**src/rtl/bcd_converter.sv**
```systemverilog
// Sequential double-dabble binary-to-BCD converter: 32-bit operand to 8 packed BCD digits.
// Define BCD_SIGNED_EN to treat iBin as two's complement and report the sign on oNeg.
module bcd_converter (
    input  logic        iClk,
    input  logic        iRst_n,
    input  logic [31:0] iBin,
    input  logic        iStart,
    output logic [31:0] oBcd,
    output logic        oBusy,
    output logic        oDone,
    output logic        oOverflow,
    output logic        oNeg
);

    localparam int unsigned BIN_W  = 32;
    localparam int unsigned OUT_W  = 32;
    localparam int unsigned DIGITS = 10;
    localparam int unsigned ACC_W  = 4 * DIGITS;
    localparam int unsigned CNT_W  = 6;

    localparam logic [CNT_W-1:0] LAST_CNT    = CNT_W'(BIN_W);
    localparam logic [OUT_W-1:0] OVF_PATTERN = 32'hEEEE_EEEE;

    typedef enum logic [1:0] {
        IDLE  = 2'd0,
        SHIFT = 2'd1,
        DONE  = 2'd2
    } state_t;

    state_t             state_q, state_d;
    logic [ACC_W-1:0]   acc_q, acc_d;
    logic [BIN_W-1:0]   op_q, op_d;
    logic [CNT_W-1:0]   cnt_q, cnt_d;
    logic               sign_q, sign_d;
    logic [OUT_W-1:0]   bcd_q, bcd_d;
    logic               ovf_q, ovf_d;
    logic               neg_q, neg_d;
    logic               busy_q, busy_d;
    logic               done_q, done_d;

    logic [BIN_W-1:0]   mag_c;
    logic               sign_c;
    logic [ACC_W-1:0]   acc_adj_c;

    // Add 3 to every digit >= 5 so the following left shift carries correctly into the next digit.
    function automatic logic [ACC_W-1:0] add3(input logic [ACC_W-1:0] a);
        logic [ACC_W-1:0] r;
        r = a;
        for (int i = 0; i < int'(DIGITS); i++) begin
            if (r[4*i +: 4] >= 4'd5) begin
                r[4*i +: 4] = r[4*i +: 4] + 4'd3;
            end
        end
        return r;
    endfunction

`ifdef BCD_SIGNED_EN
    assign sign_c = iBin[BIN_W-1];
    assign mag_c  = iBin[BIN_W-1] ? (~iBin + BIN_W'(1)) : iBin;
`else
    assign sign_c = 1'b0;
    assign mag_c  = iBin;
`endif

    assign acc_adj_c = add3(acc_q);

    // State and datapath registers.
    always_ff @(posedge iClk or negedge iRst_n) begin
        if (!iRst_n) begin
            state_q <= IDLE;
            acc_q   <= '0;
            op_q    <= '0;
            cnt_q   <= '0;
            sign_q  <= 1'b0;
            bcd_q   <= '0;
            ovf_q   <= 1'b0;
            neg_q   <= 1'b0;
            busy_q  <= 1'b0;
            done_q  <= 1'b0;
        end else begin
            state_q <= state_d;
            acc_q   <= acc_d;
            op_q    <= op_d;
            cnt_q   <= cnt_d;
            sign_q  <= sign_d;
            bcd_q   <= bcd_d;
            ovf_q   <= ovf_d;
            neg_q   <= neg_d;
            busy_q  <= busy_d;
            done_q  <= done_d;
        end
    end

    // Next-state and datapath; results only change on the SHIFT -> DONE transition.
    always_comb begin
        state_d = state_q;
        acc_d   = acc_q;
        op_d    = op_q;
        cnt_d   = cnt_q;
        sign_d  = sign_q;
        bcd_d   = bcd_q;
        ovf_d   = ovf_q;
        neg_d   = neg_q;

        case (state_q)
            IDLE, DONE: begin
                state_d = IDLE;
                if (iStart) begin
                    state_d = SHIFT;
                    op_d    = mag_c;
                    acc_d   = '0;
                    cnt_d   = '0;
                    sign_d  = sign_c;
                end
            end
            SHIFT: begin
                if (cnt_q == LAST_CNT) begin
                    state_d = DONE;
                    ovf_d   = |acc_q[ACC_W-1:OUT_W];
                    bcd_d   = ovf_d ? OVF_PATTERN : acc_q[OUT_W-1:0];
                    neg_d   = sign_q;
                end else begin
                    acc_d = {acc_adj_c[ACC_W-2:0], op_q[BIN_W-1]};
                    op_d  = {op_q[BIN_W-2:0], 1'b0};
                    cnt_d = cnt_q + CNT_W'(1);
                end
            end
            default: state_d = IDLE;
        endcase

        busy_d = (state_d == SHIFT);
        done_d = (state_d == DONE);
    end

    assign oBcd      = bcd_q;
    assign oBusy     = busy_q;
    assign oDone     = done_q;
    assign oOverflow = ovf_q;
    assign oNeg      = neg_q;

endmodule
```
**config.mk**
```make
export PLATFORM = asap7
export DESIGN_NAME = bcd_converter
export DESIGN_NICKNAME = d
export VERILOG_FILES = /design/src/rtl/bcd_converter.sv
export SDC_FILE = /design/constraint.sdc
export NUM_CORES = 1
export LEC_CHECK = 0
export BUFFER_PORTS_ARGS = -buffer_cell BUFx2_ASAP7_75t_R
export CAP_MARGIN = 0
export CORE_UTILIZATION = 55
export CORNER = BC
export CTS_CLUSTER_DIAMETER = 8
export DETAILED_ROUTE_END_ITERATION = 8
export GPL_ROUTABILITY_DRIVEN = 0
export GPL_TIMING_DRIVEN = 0
export PLACE_DENSITY_LB_ADDON = 0.08
export REMOVE_ABC_BUFFERS = 1
export SLEW_MARGIN = 40
export SYNTH_ARGS = -nofsm -noshare
export SYNTH_HDL_FRONTEND = slang
export SYNTH_SLANG_ARGS = --single-unit
```
**constraint.sdc**
```tcl
# times in ps, capacitances in fF
create_clock -name iClk -period 320 [get_ports iClk]
set_input_delay 64 -clock iClk [delete_from_list [all_inputs] [get_ports iClk]]
set_output_delay 64 -clock iClk [all_outputs]
set_load 1 [all_outputs]
```
==> run metrics, run 1 <==
number of buffers created by CTS 17; Worst Path Arrival 347 ps; Crit Reg-Reg Startpoint cnt_q[0]; Worst VDD drop between 6 and 7 mV; Reg clk slew, reported paths 10 ps; Worst Slack Setup Final 17.0 ps; pwr dens 27,600 nW/µm²; Vias 5,782; Hold Vio Cnt, Final 0; Final Skew 3.25 ps; critical path cell sequence AND4x1 > NAND3x2 > OR2x4 > INVx5 > AND2x2 > AO22x1; reg2reg end oBcd[0]; Worst path max stage delay 60 ps; fin. max-slew vios 0; Mapped Cells 542; Hold WS 12.7 ps; Fmax 3.30 GHz; Least-Margin Pin Slew 122 ps; post-synthesis sequential area ratio 0.512; CP max stage cell AND2x2; FFs w/ async S/R, synth 1.00; Iter 0 DRT Violations roughly 230; Leak ~46 nW; Clock Latency Late Sink 61 ps; Fillers approximately 800; H-tree levels 4; WL M2 between 500 and 600 µm; IO Pins 71; Initial Util 0.560; pin count of the biggest net entering global routing 56; Rel. slew slack 0.620; Final HPWL DP 984 µm; MaxCap Viol Count 0; top-area cell type share of the netlist area 0.512; RSZ-0062 raised after global routing no; Die ar. 206 µm²; Die W about 14 µm; M3 wire length 759 µm; vias per inst 7.27; Unique masters post-synth 33; post-route ant nets 0; status finished clean; dominant cell type by area after synthesis DFFASRHQNx1; DP Worst Slack -34.7 ps; ys flop type DFFASRHQNx1; Critical Path Start Type flop; gr ovfl total 0; Layout Nets 729; critical-path maximum fanout 26; first-pass GRT wire length 2530 µm; n_diodes 0; Clock Sinks 113; core area 150 µm²; synth cell count leaders DFFASRHQNx1, INVx1, BUFx2, AO221x1, AND3x1; CP Class reg2reg; M4 WL 149 µm; Hold Path Class in2async; DR DRC count 0; type of destination of the critical path flop; Root Buffer BUFx4; crit path from cnt_q[0]; GRT Overall Usage 0.0934; crit path time final 303 ps; Seq cells post-synth 113; synthesized area per cell 0.154 µm²; most frequent cell after synthesis DFFASRHQNx1; die height 14.3 µm; WP data required 364 ps; via count of the first global-routing pass around 5,400; Detailed Routing Iterations Pass 1 4; Syn-to-layout area delta 17.5%; routed length per instance about 1.9 µm; PortBufs 69; Cell Area, Synth 83.7 µm²; # rows 45; fraction of layout instances using a drive strength above 1 0.211; CTS tree built; Final Cycle Share 0.947; reg2reg path depth 6; final setup fails 0; Bufs on Longest Clock Path 2; YS warnings 1; Worst R2R Setup Slack around 17 ps; WL final 1530 µm; top cells by area, synth DFFASRHQNx1, AO221x1, INVx1
## cell type report
type | count | area (µm²) | share of cell area
sequential | 113 | 42.8 | 0.435
multi-input combinational | 269 | 31.3 | 0.318
timing repair buffer | 76 | 6.37 | 0.0647
clock buffer | 29 | 5.60 | 0.0569
tie | 114 | 4.99 | 0.0507
inverter | 103 | 4.64 | 0.0471
tap | 90 | 2.62 | 0.0267
clock inverter | 1 | 0.0729 | 0.000741
## metal layers
layer / share of wire / track usage
M7: 0 / 0
M6: 0 / 0
M5: 0.042 / 0.0375
M4: 0.097 / 0.0280
M3: 0.50 / 0.183
M2: 0.36 / 0.213
## how the worst max path moves through the flow
stage                      endpoint  slack (ps)  cells after the start
after CTS                 acc_q[22]          10                      7
after global routing      acc_q[22]           4                      7
final                       oBcd[0]          17                      6
after floorplan           acc_q[10]         -26                      7
after global placement    acc_q[14]         -85                      7
after detailed placement   cnt_q[2]         -35                      8
## sequential cells by signal, summed over array words and instances, names as in the netlist
name       cells
acc_q         40
op_q          32
cnt_q          6
oDone          1
oOverflow      1
state_q        1
oBcd          32
## metrics by stage
| step | area (µm²) | instances | utilization | TNS (ps) | total power [mW] |
|---|---|---|---|---|---|
| final | 98.4 | 795 | 0.658 | 0 | 2.72 |
| after global routing | 98.4 | 795 | 0.658 | 0 | 2.81 |
| after CTS | 98.1 | 793 | 0.656 | 0 | 2.71 |
| after detailed placement | 92.3 | 762 | 0.617 | -1050 | 2.02 |
| after global placement | 91.3 | 758 | 0.611 | -6391 | 1.99 |
| after floorplan | 83.7 | 599 | - | -905 | 1.84 |
## report_power, final
group	total, mW	switching [mW]	internal, mW
clock network	0.694	0.213	0.480
logic	0.965	0.452	0.513
registers	1.06	0.259	0.800
total	2.72	0.924	1.79
## cell usage in the layout (no fill, tap or decap), types with 3 or more instances in the layout
cell,count
TIEHIx1,113
AO32x1,14
AOI22x1,24
BUFx8,7
OR3x1,3
AND3x1,33
NAND2x1,24
OA211x2,10
AND4x1,14
BUFx10,16
BUFx6f,4
OAI22x1,26
OA21x2,10
XNOR2x2,11
INVx1,100
BUFx2,69
AND2x2,4
AO21x1,30
OAI21x1,4
AO221x1,41
DFFASRHQNx1,113
NOR2x1,12
BUFx12,4
## worst max-delay path, delay by kind of cell (launching register included)
kind / cells / cell delay, ps
flops: 1 / 55
simple gates: 4 / 159
buf+inv: 1 / 30
compound gates: 1 / 26
## cell families after synthesis
family,synth area share
AO/OA/AOI/OAI,0.243
flip-flops,0.512
buffers and inverters,0.114
other,0.00104
XOR/XNOR,0.0211
AND/OR/NAND/NOR,0.110
## repair_timing
| item | in CTS | in global routing |
|---|---|---|
| hold buffers | 0 | 0 |
| gates resized for setup | 2 | 2 |
| setup buffers | 1 | 0 |
| endpoints found under the setup margin | 97 | 19 |
(Power assumes the default switching activity.)
==> run 2, diff against run 1 <==
- clock period: 320 -> 363 ps (I/O delays scaled with it)
==> run 2 against run 1 <==
  * Non-clock buffer count decreased by 1
  * Sequential power shrank 12%
  * Clock skew rose by 0.51 ps
  * Highest routed layer unchanged
==> run metrics, run 2 (same netlist as run 1, synthesis figures left out) <==
most frequent cells in the layout DFFASRHQNx1, TIEHIx1, INVx1; Final Skew 3.76 ps (+0.507 ps); CP max stage cell DFFASRHQNx1; pin count of the biggest net entering global routing 56 (unchanged); fin. max-slew vios 0 (unchanged); WP data required 406 ps (+42 ps); Worst VDD drop 6.09 mV (-12%); Largest register FFs 40 (unchanged); Least-Margin Pin Slew 118 ps (-3.29 ps); GRT Overall Usage 0.0933 (-0.000102); # rows 45 (unchanged); Die W 14.3 µm (unchanged); pwr dens 24,400 nW/µm² (-12%); internal power 1.58 mW (-12%); Post-CTS Setup Bufs 0 (-1); Worst Slack Setup Final 27.2 ps (+10.3 ps); Iter 0 DRT Violations 236 (+1.7%); Root Buffer BUFx4; Rel. slew slack 0.631 (+0.0103); n_diodes 0 (unchanged); final std cells w/o fill 794 (-0.13%); Reg clk slew, reported paths 10 ps (about the same); sw frac 0.340 (about the same); reg2reg end acc_q[22]; first-pass GRT wire length 2520 µm (-0.12%); Storage cell area 42.8 µm² (unchanged); Top reg by flops acc_q; Leak 45.7 nW (-0.37%); Detailed Routing Iterations Pass 1 4 (unchanged); Layout Utilization 0.657 (-0.000877); final instance area 98.3 µm² (-0.13%); crit path time final 336 ps (+32.7 ps); Worst path depth 8 (+2); Clock Sinks 113 (unchanged); Syn-to-layout area delta 17.4%; area occupied by multi-input gates 31.3 µm² (unchanged); Hold Vio Cnt, Final 0 (unchanged); die height 14.3 µm (unchanged); hold buffer count at CTS 0 (unchanged); P_sw 0.813 mW (-12%); post-CTS resize count 0 (-2); post-route setup TNS 0 ps (unchanged); Fillers 805 (+0.75%); Final HPWL DP 984 µm (unchanged); core area 150 µm² (unchanged); reg2reg path depth 8 (+2); WL final 1530 µm (+0.20%); Comb pwr share 0.354 (about the same); PortBufs 69 (unchanged); Placed Area 92.3 µm² (unchanged); final setup fails 0 (unchanged); CP Class reg2reg; status finished clean; critical path cell sequence BUFx6f > INVx2 > NAND2x1 > OR2x4 > INVx4 > OR2x6 > INVx3 > OAI22x1; Bufs on Longest Clock Path 2 (unchanged); Final Cycle Share 0.925 (-0.0220); Buf/Inv on CP 4 (+3); MaxCap Viol Count 0 (unchanged); critical-path maximum fanout 55 (+110%); Fmax 2.98 GHz (-9.8%); placed cells 762 (unchanged); Vias 5,763 (-0.33%); crit path to acc_q[22]; via count of the first global-routing pass 5,407 (-0.092%); post-route ant nets 0 (unchanged); fraction of layout instances using a drive strength above 1 0.210 (-0.00112); Critical Path Start Type flop; RSZ-0062 raised after global routing no; Clock Latency Late Sink 61 ps (about the same); Worst R2R Setup Slack 27 ps (+10 ps); Worst Path Arrival 379 ps (+32 ps); crit path from state_q[0]; post-layout power 2.39 mW (-12%); CTS tree built; Hold WS 21.0 ps (+8.33 ps); register share of total power 0.391 (about the same); DP Worst Slack 8.26 ps (+43.0 ps); Hold Path Class in2async; clock share of power 0.255 (about the same); H-tree levels 4 (unchanged); Layout Nets 728 (-0.14%); type of destination of the critical path flop; gr ovfl total 0 (unchanged); number of buffers created by CTS 17 (unchanged); Crit Reg-Reg Startpoint state_q[0]; Initial Util 0.560 (unchanged); IO Pins 71 (unchanged); DR DRC count 0 (unchanged); routed length per instance 1.93 µm (+0.32%); vias per inst 7.26 (-0.20%); Worst path max stage delay 63 ps (+3 ps); Die ar. 206 µm² (unchanged); CP top delay family buffers and inverters
run 2: cell types whose count changed in the layout (fill, tap and decap cells not counted):
cell / change
INVx5: -2
INVx3: +1
INVx4: +1
BUFx3: -1
run 2: worst min path at each step:
| stage | to | slack [ps] | depth (start not counted) |
|---|---|---|---|
| 2_1_floorplan | oBcd[10] | 37 | 1 |
| 3_3_place_gp | oBcd[18] | 38 | 1 |
| 3_5_place_dp | oBcd[14] | 39 | 1 |
| 4_1_cts | oBcd[15] | 23 | 1 |
| 5_1_grt | oBcd[15] | 20 | 1 |
| 6_report | oBcd[15] | 21 | 1 |
run 2: worst reg2reg max path: cells and delay by family (launching register included):
| kind | cells | stage delay, ps |
|---|---|---|
| AOI/OAI and AO/OA | 1 | 23 |
| buffers and inverters | 4 | 130 |
| DFF | 1 | 63 |
| and+or+nand+nor | 3 | 102 |
run 2: area by class of cell:
cell class / count / share of cell area
clock buffer: 29 / 0.0570
timing repair buffer: 75 / 0.0639
tie: 114 / 0.0507
multi-input combinational: 269 / 0.318
inverter: 103 / 0.0467
tap: 90 / 0.0267
sequential: 113 / 0.436
clock inverter: 1 / 0.000742
run 2: per-layer routing:
layer	wire, µm	track usage	vias up
M1	-	-	2065
M2	571	0.213	3282
M3	761	0.183	359
M4	134	0.0276	57
M5	65	0.0375	0
M6	0	0	0
M7	0	0	-
run 2: power by group through the flow:
stage	clock, mW	combinational (mW)	sequential, mW
after floorplan	0	0.695	0.923
after global placement	0	0.801	0.951
after detailed placement	0	0.833	0.944
after CTS	0.616	0.837	0.936
after global routing	0.633	0.887	0.952
final	0.611	0.846	0.936
==> run 3, diff against run 2 <==
- CORE_UTILIZATION: 55 -> 51
==> run 3 against run 2 <==
  * Maximum frequency decreased by 2.5%
  * Sequential power hardly changed
  * First-iteration DRC count rose by 6.4%
  * Die area rose by 6.7%
  * Power up 0.74%
  * Sequential cell count unchanged
  * Hold slack got worse by 0.93 ps
  * Final cell count is 0.50% higher
  * Clock power increased by 3.8%
  * Combinational power decreased by 0.6%
  * Critical endpoint is now acc_q[34]
  * Largest cell class unchanged
==> run metrics, run 3 (same netlist as run 1, synthesis figures left out) <==
Worst VDD drop 5.28 mV (-13%); Iter 0 DRT Violations 251 (+6.4%); placed cells 766 (+0.52%); MaxCap Viol Count 0 (unchanged); core area 162 µm² (+8.1%); CP Class reg2reg; Crit Reg-Reg Startpoint state_q[0]; Top reg by flops acc_q; number of buffers created by CTS 17 (unchanged); Hold Path Class in2async; H-tree levels 4 (unchanged); n_diodes 0 (unchanged); internal power 1.58 mW (+0.24%); type of destination of the critical path flop; WP data required 406 ps (about the same); first-pass GRT wire length 2530 µm (about the same); register share of total power 0.388 (-0.003); Detailed Routing Iterations Pass 1 4 (unchanged); Rel. slew slack 0.436 (-0.194); IO Pins 71 (unchanged); Clock Sinks 113 (unchanged); fraction of layout instances using a drive strength above 1 0.210 (unchanged); final std cells w/o fill 798 (+0.50%); DR DRC count 0 (unchanged); P_sw 0.827 mW (+1.7%); via count of the first global-routing pass 5,322 (-1.6%); Worst Path Arrival 387 ps (+9 ps); critical-path maximum fanout 55 (unchanged); GRT Overall Usage 0.0902 (-0.00314); Syn-to-layout area delta 17.4% (about the same); vias per inst 7.23 (-0.33%); Bufs on Longest Clock Path 2 (unchanged); Post-CTS Setup Bufs 0 (unchanged); Least-Margin Pin Slew 180 ps (+62.2 ps); status finished clean; Largest register FFs 40 (unchanged); Root Buffer BUFx4; gr ovfl total 0 (unchanged); Reg clk slew, reported paths 10 ps (about the same); crit path time final 344 ps (+8.58 ps); Final HPWL DP 1000 µm (+1.8%); routed length per instance 1.97 µm (+2.0%); most frequent cells in the layout DFFASRHQNx1, TIEHIx1, INVx1; hold buffer count at CTS 0 (unchanged); Clock Latency Late Sink 60 ps (about the same); fin. max-slew vios 0 (unchanged); RSZ-0062 raised after global routing no; Comb pwr share 0.349 (-0.005); pwr dens 24,500 nW/µm² (+0.70%); Initial Util 0.518 (-0.0420); Die W 14.8 µm (+3.3%); Vias 5,773 (+0.17%); pin count of the biggest net entering global routing 56 (unchanged); Fmax 2.90 GHz (-2.5%); clock share of power 0.263 (+0.008); Layout Nets 726 (-0.27%); die height 14.8 µm (+3.3%); crit path from state_q[0]; Layout Utilization 0.608 (-0.0490); WL final 1570 µm (+2.5%); Final Cycle Share 0.949 (+0.0236); post-route ant nets 0 (unchanged); Die ar. 219 µm² (+6.7%); post-CTS resize count 0 (unchanged); Critical Path Start Type flop; Final Skew 3.07 ps (-0.692 ps); final setup fails 0 (unchanged); PortBufs 69 (unchanged); Leak 45.6 nW (-0.17%); CTS tree built; Hold WS 20.1 ps (-0.931 ps); Hold Vio Cnt, Final 0 (unchanged); sw frac 0.343 (+0.00328); # rows 47 (+4.4%)
## run 3: changes by cell type in the layout (fill, tap and decap cells not counted)
cell / previous run / this run
BUFx8: 7 / 1
BUFx12: 4 / 8
INVx4: 1 / 4
BUFx6f: 4 / 2
BUFx2: 69 / 70
## run 3: final timing paths
check | end | slack (ps) | cells after the start
worst max-delay path | acc_q[34] | 19 | 8
worst min-delay path | oBcd[15] | 20 | 1
worst min register to register | oBcd[21] | 39 | 1
worst max register to register | acc_q[34] | 19 | 8
max in group asynchronous | op_q[29] | 282 | 2
min in group iClk | op_q[0] | 26 | 2
## run 3: final cells by class
class / count / area, µm²
clock buffer: 28 / 5.55
clock inverter: 4 / 0.335
fill: 860 / 63.4
inverter: 103 / 4.59
multi-input combinational: 269 / 31.3
sequential: 113 / 42.8
tap: 94 / 2.74
tie: 114 / 4.99
timing repair buffer: 73 / 5.99
## run 3: metrics by stage
stage                     setup WS (ps)  instance area, µm²  power [mW]  setup TNS (ps)
after floorplan                    17.5                83.7        1.62               0
after global placement            -47.3                91.4        1.75           -2405
after detailed placement           3.41                92.4        1.78               0
after CTS                        0.0765                98.3        2.42               0
after global routing               9.84                98.3        2.49               0
final                              18.6                98.3        2.41               0
## run 3: power groups by stage
stage	registers, mW	logic [mW]	clock network, mW
3_5_place_dp	0.945	0.834	0
3_3_place_gp	0.952	0.802	0
6_report	0.937	0.841	0.634
4_1_cts	0.936	0.840	0.639
2_1_floorplan	0.923	0.695	0
5_1_grt	0.952	0.881	0.655
## run 3: worst max-delay path: stages (launching register included)
cell and delay, ps:
DFFASRHQNx1 64, BUFx6f 26, INVx2 14, NAND2x1 13, OR2x4 49, INVx4 33, OR2x6 39, INVx3 41
OAI22x1 18
## run 3: layer usage
layer	wire length [µm]	GRT usage	part of all wire	vias up
M1	-	-	-	2063
M2	601	0.214	0.38	3281
M3	786	0.177	0.50	363
M4	130	0.0268	0.083	66
M5	52	0.0270	0.033	0
M6	0	0	0	0
M7	0	0	0	-
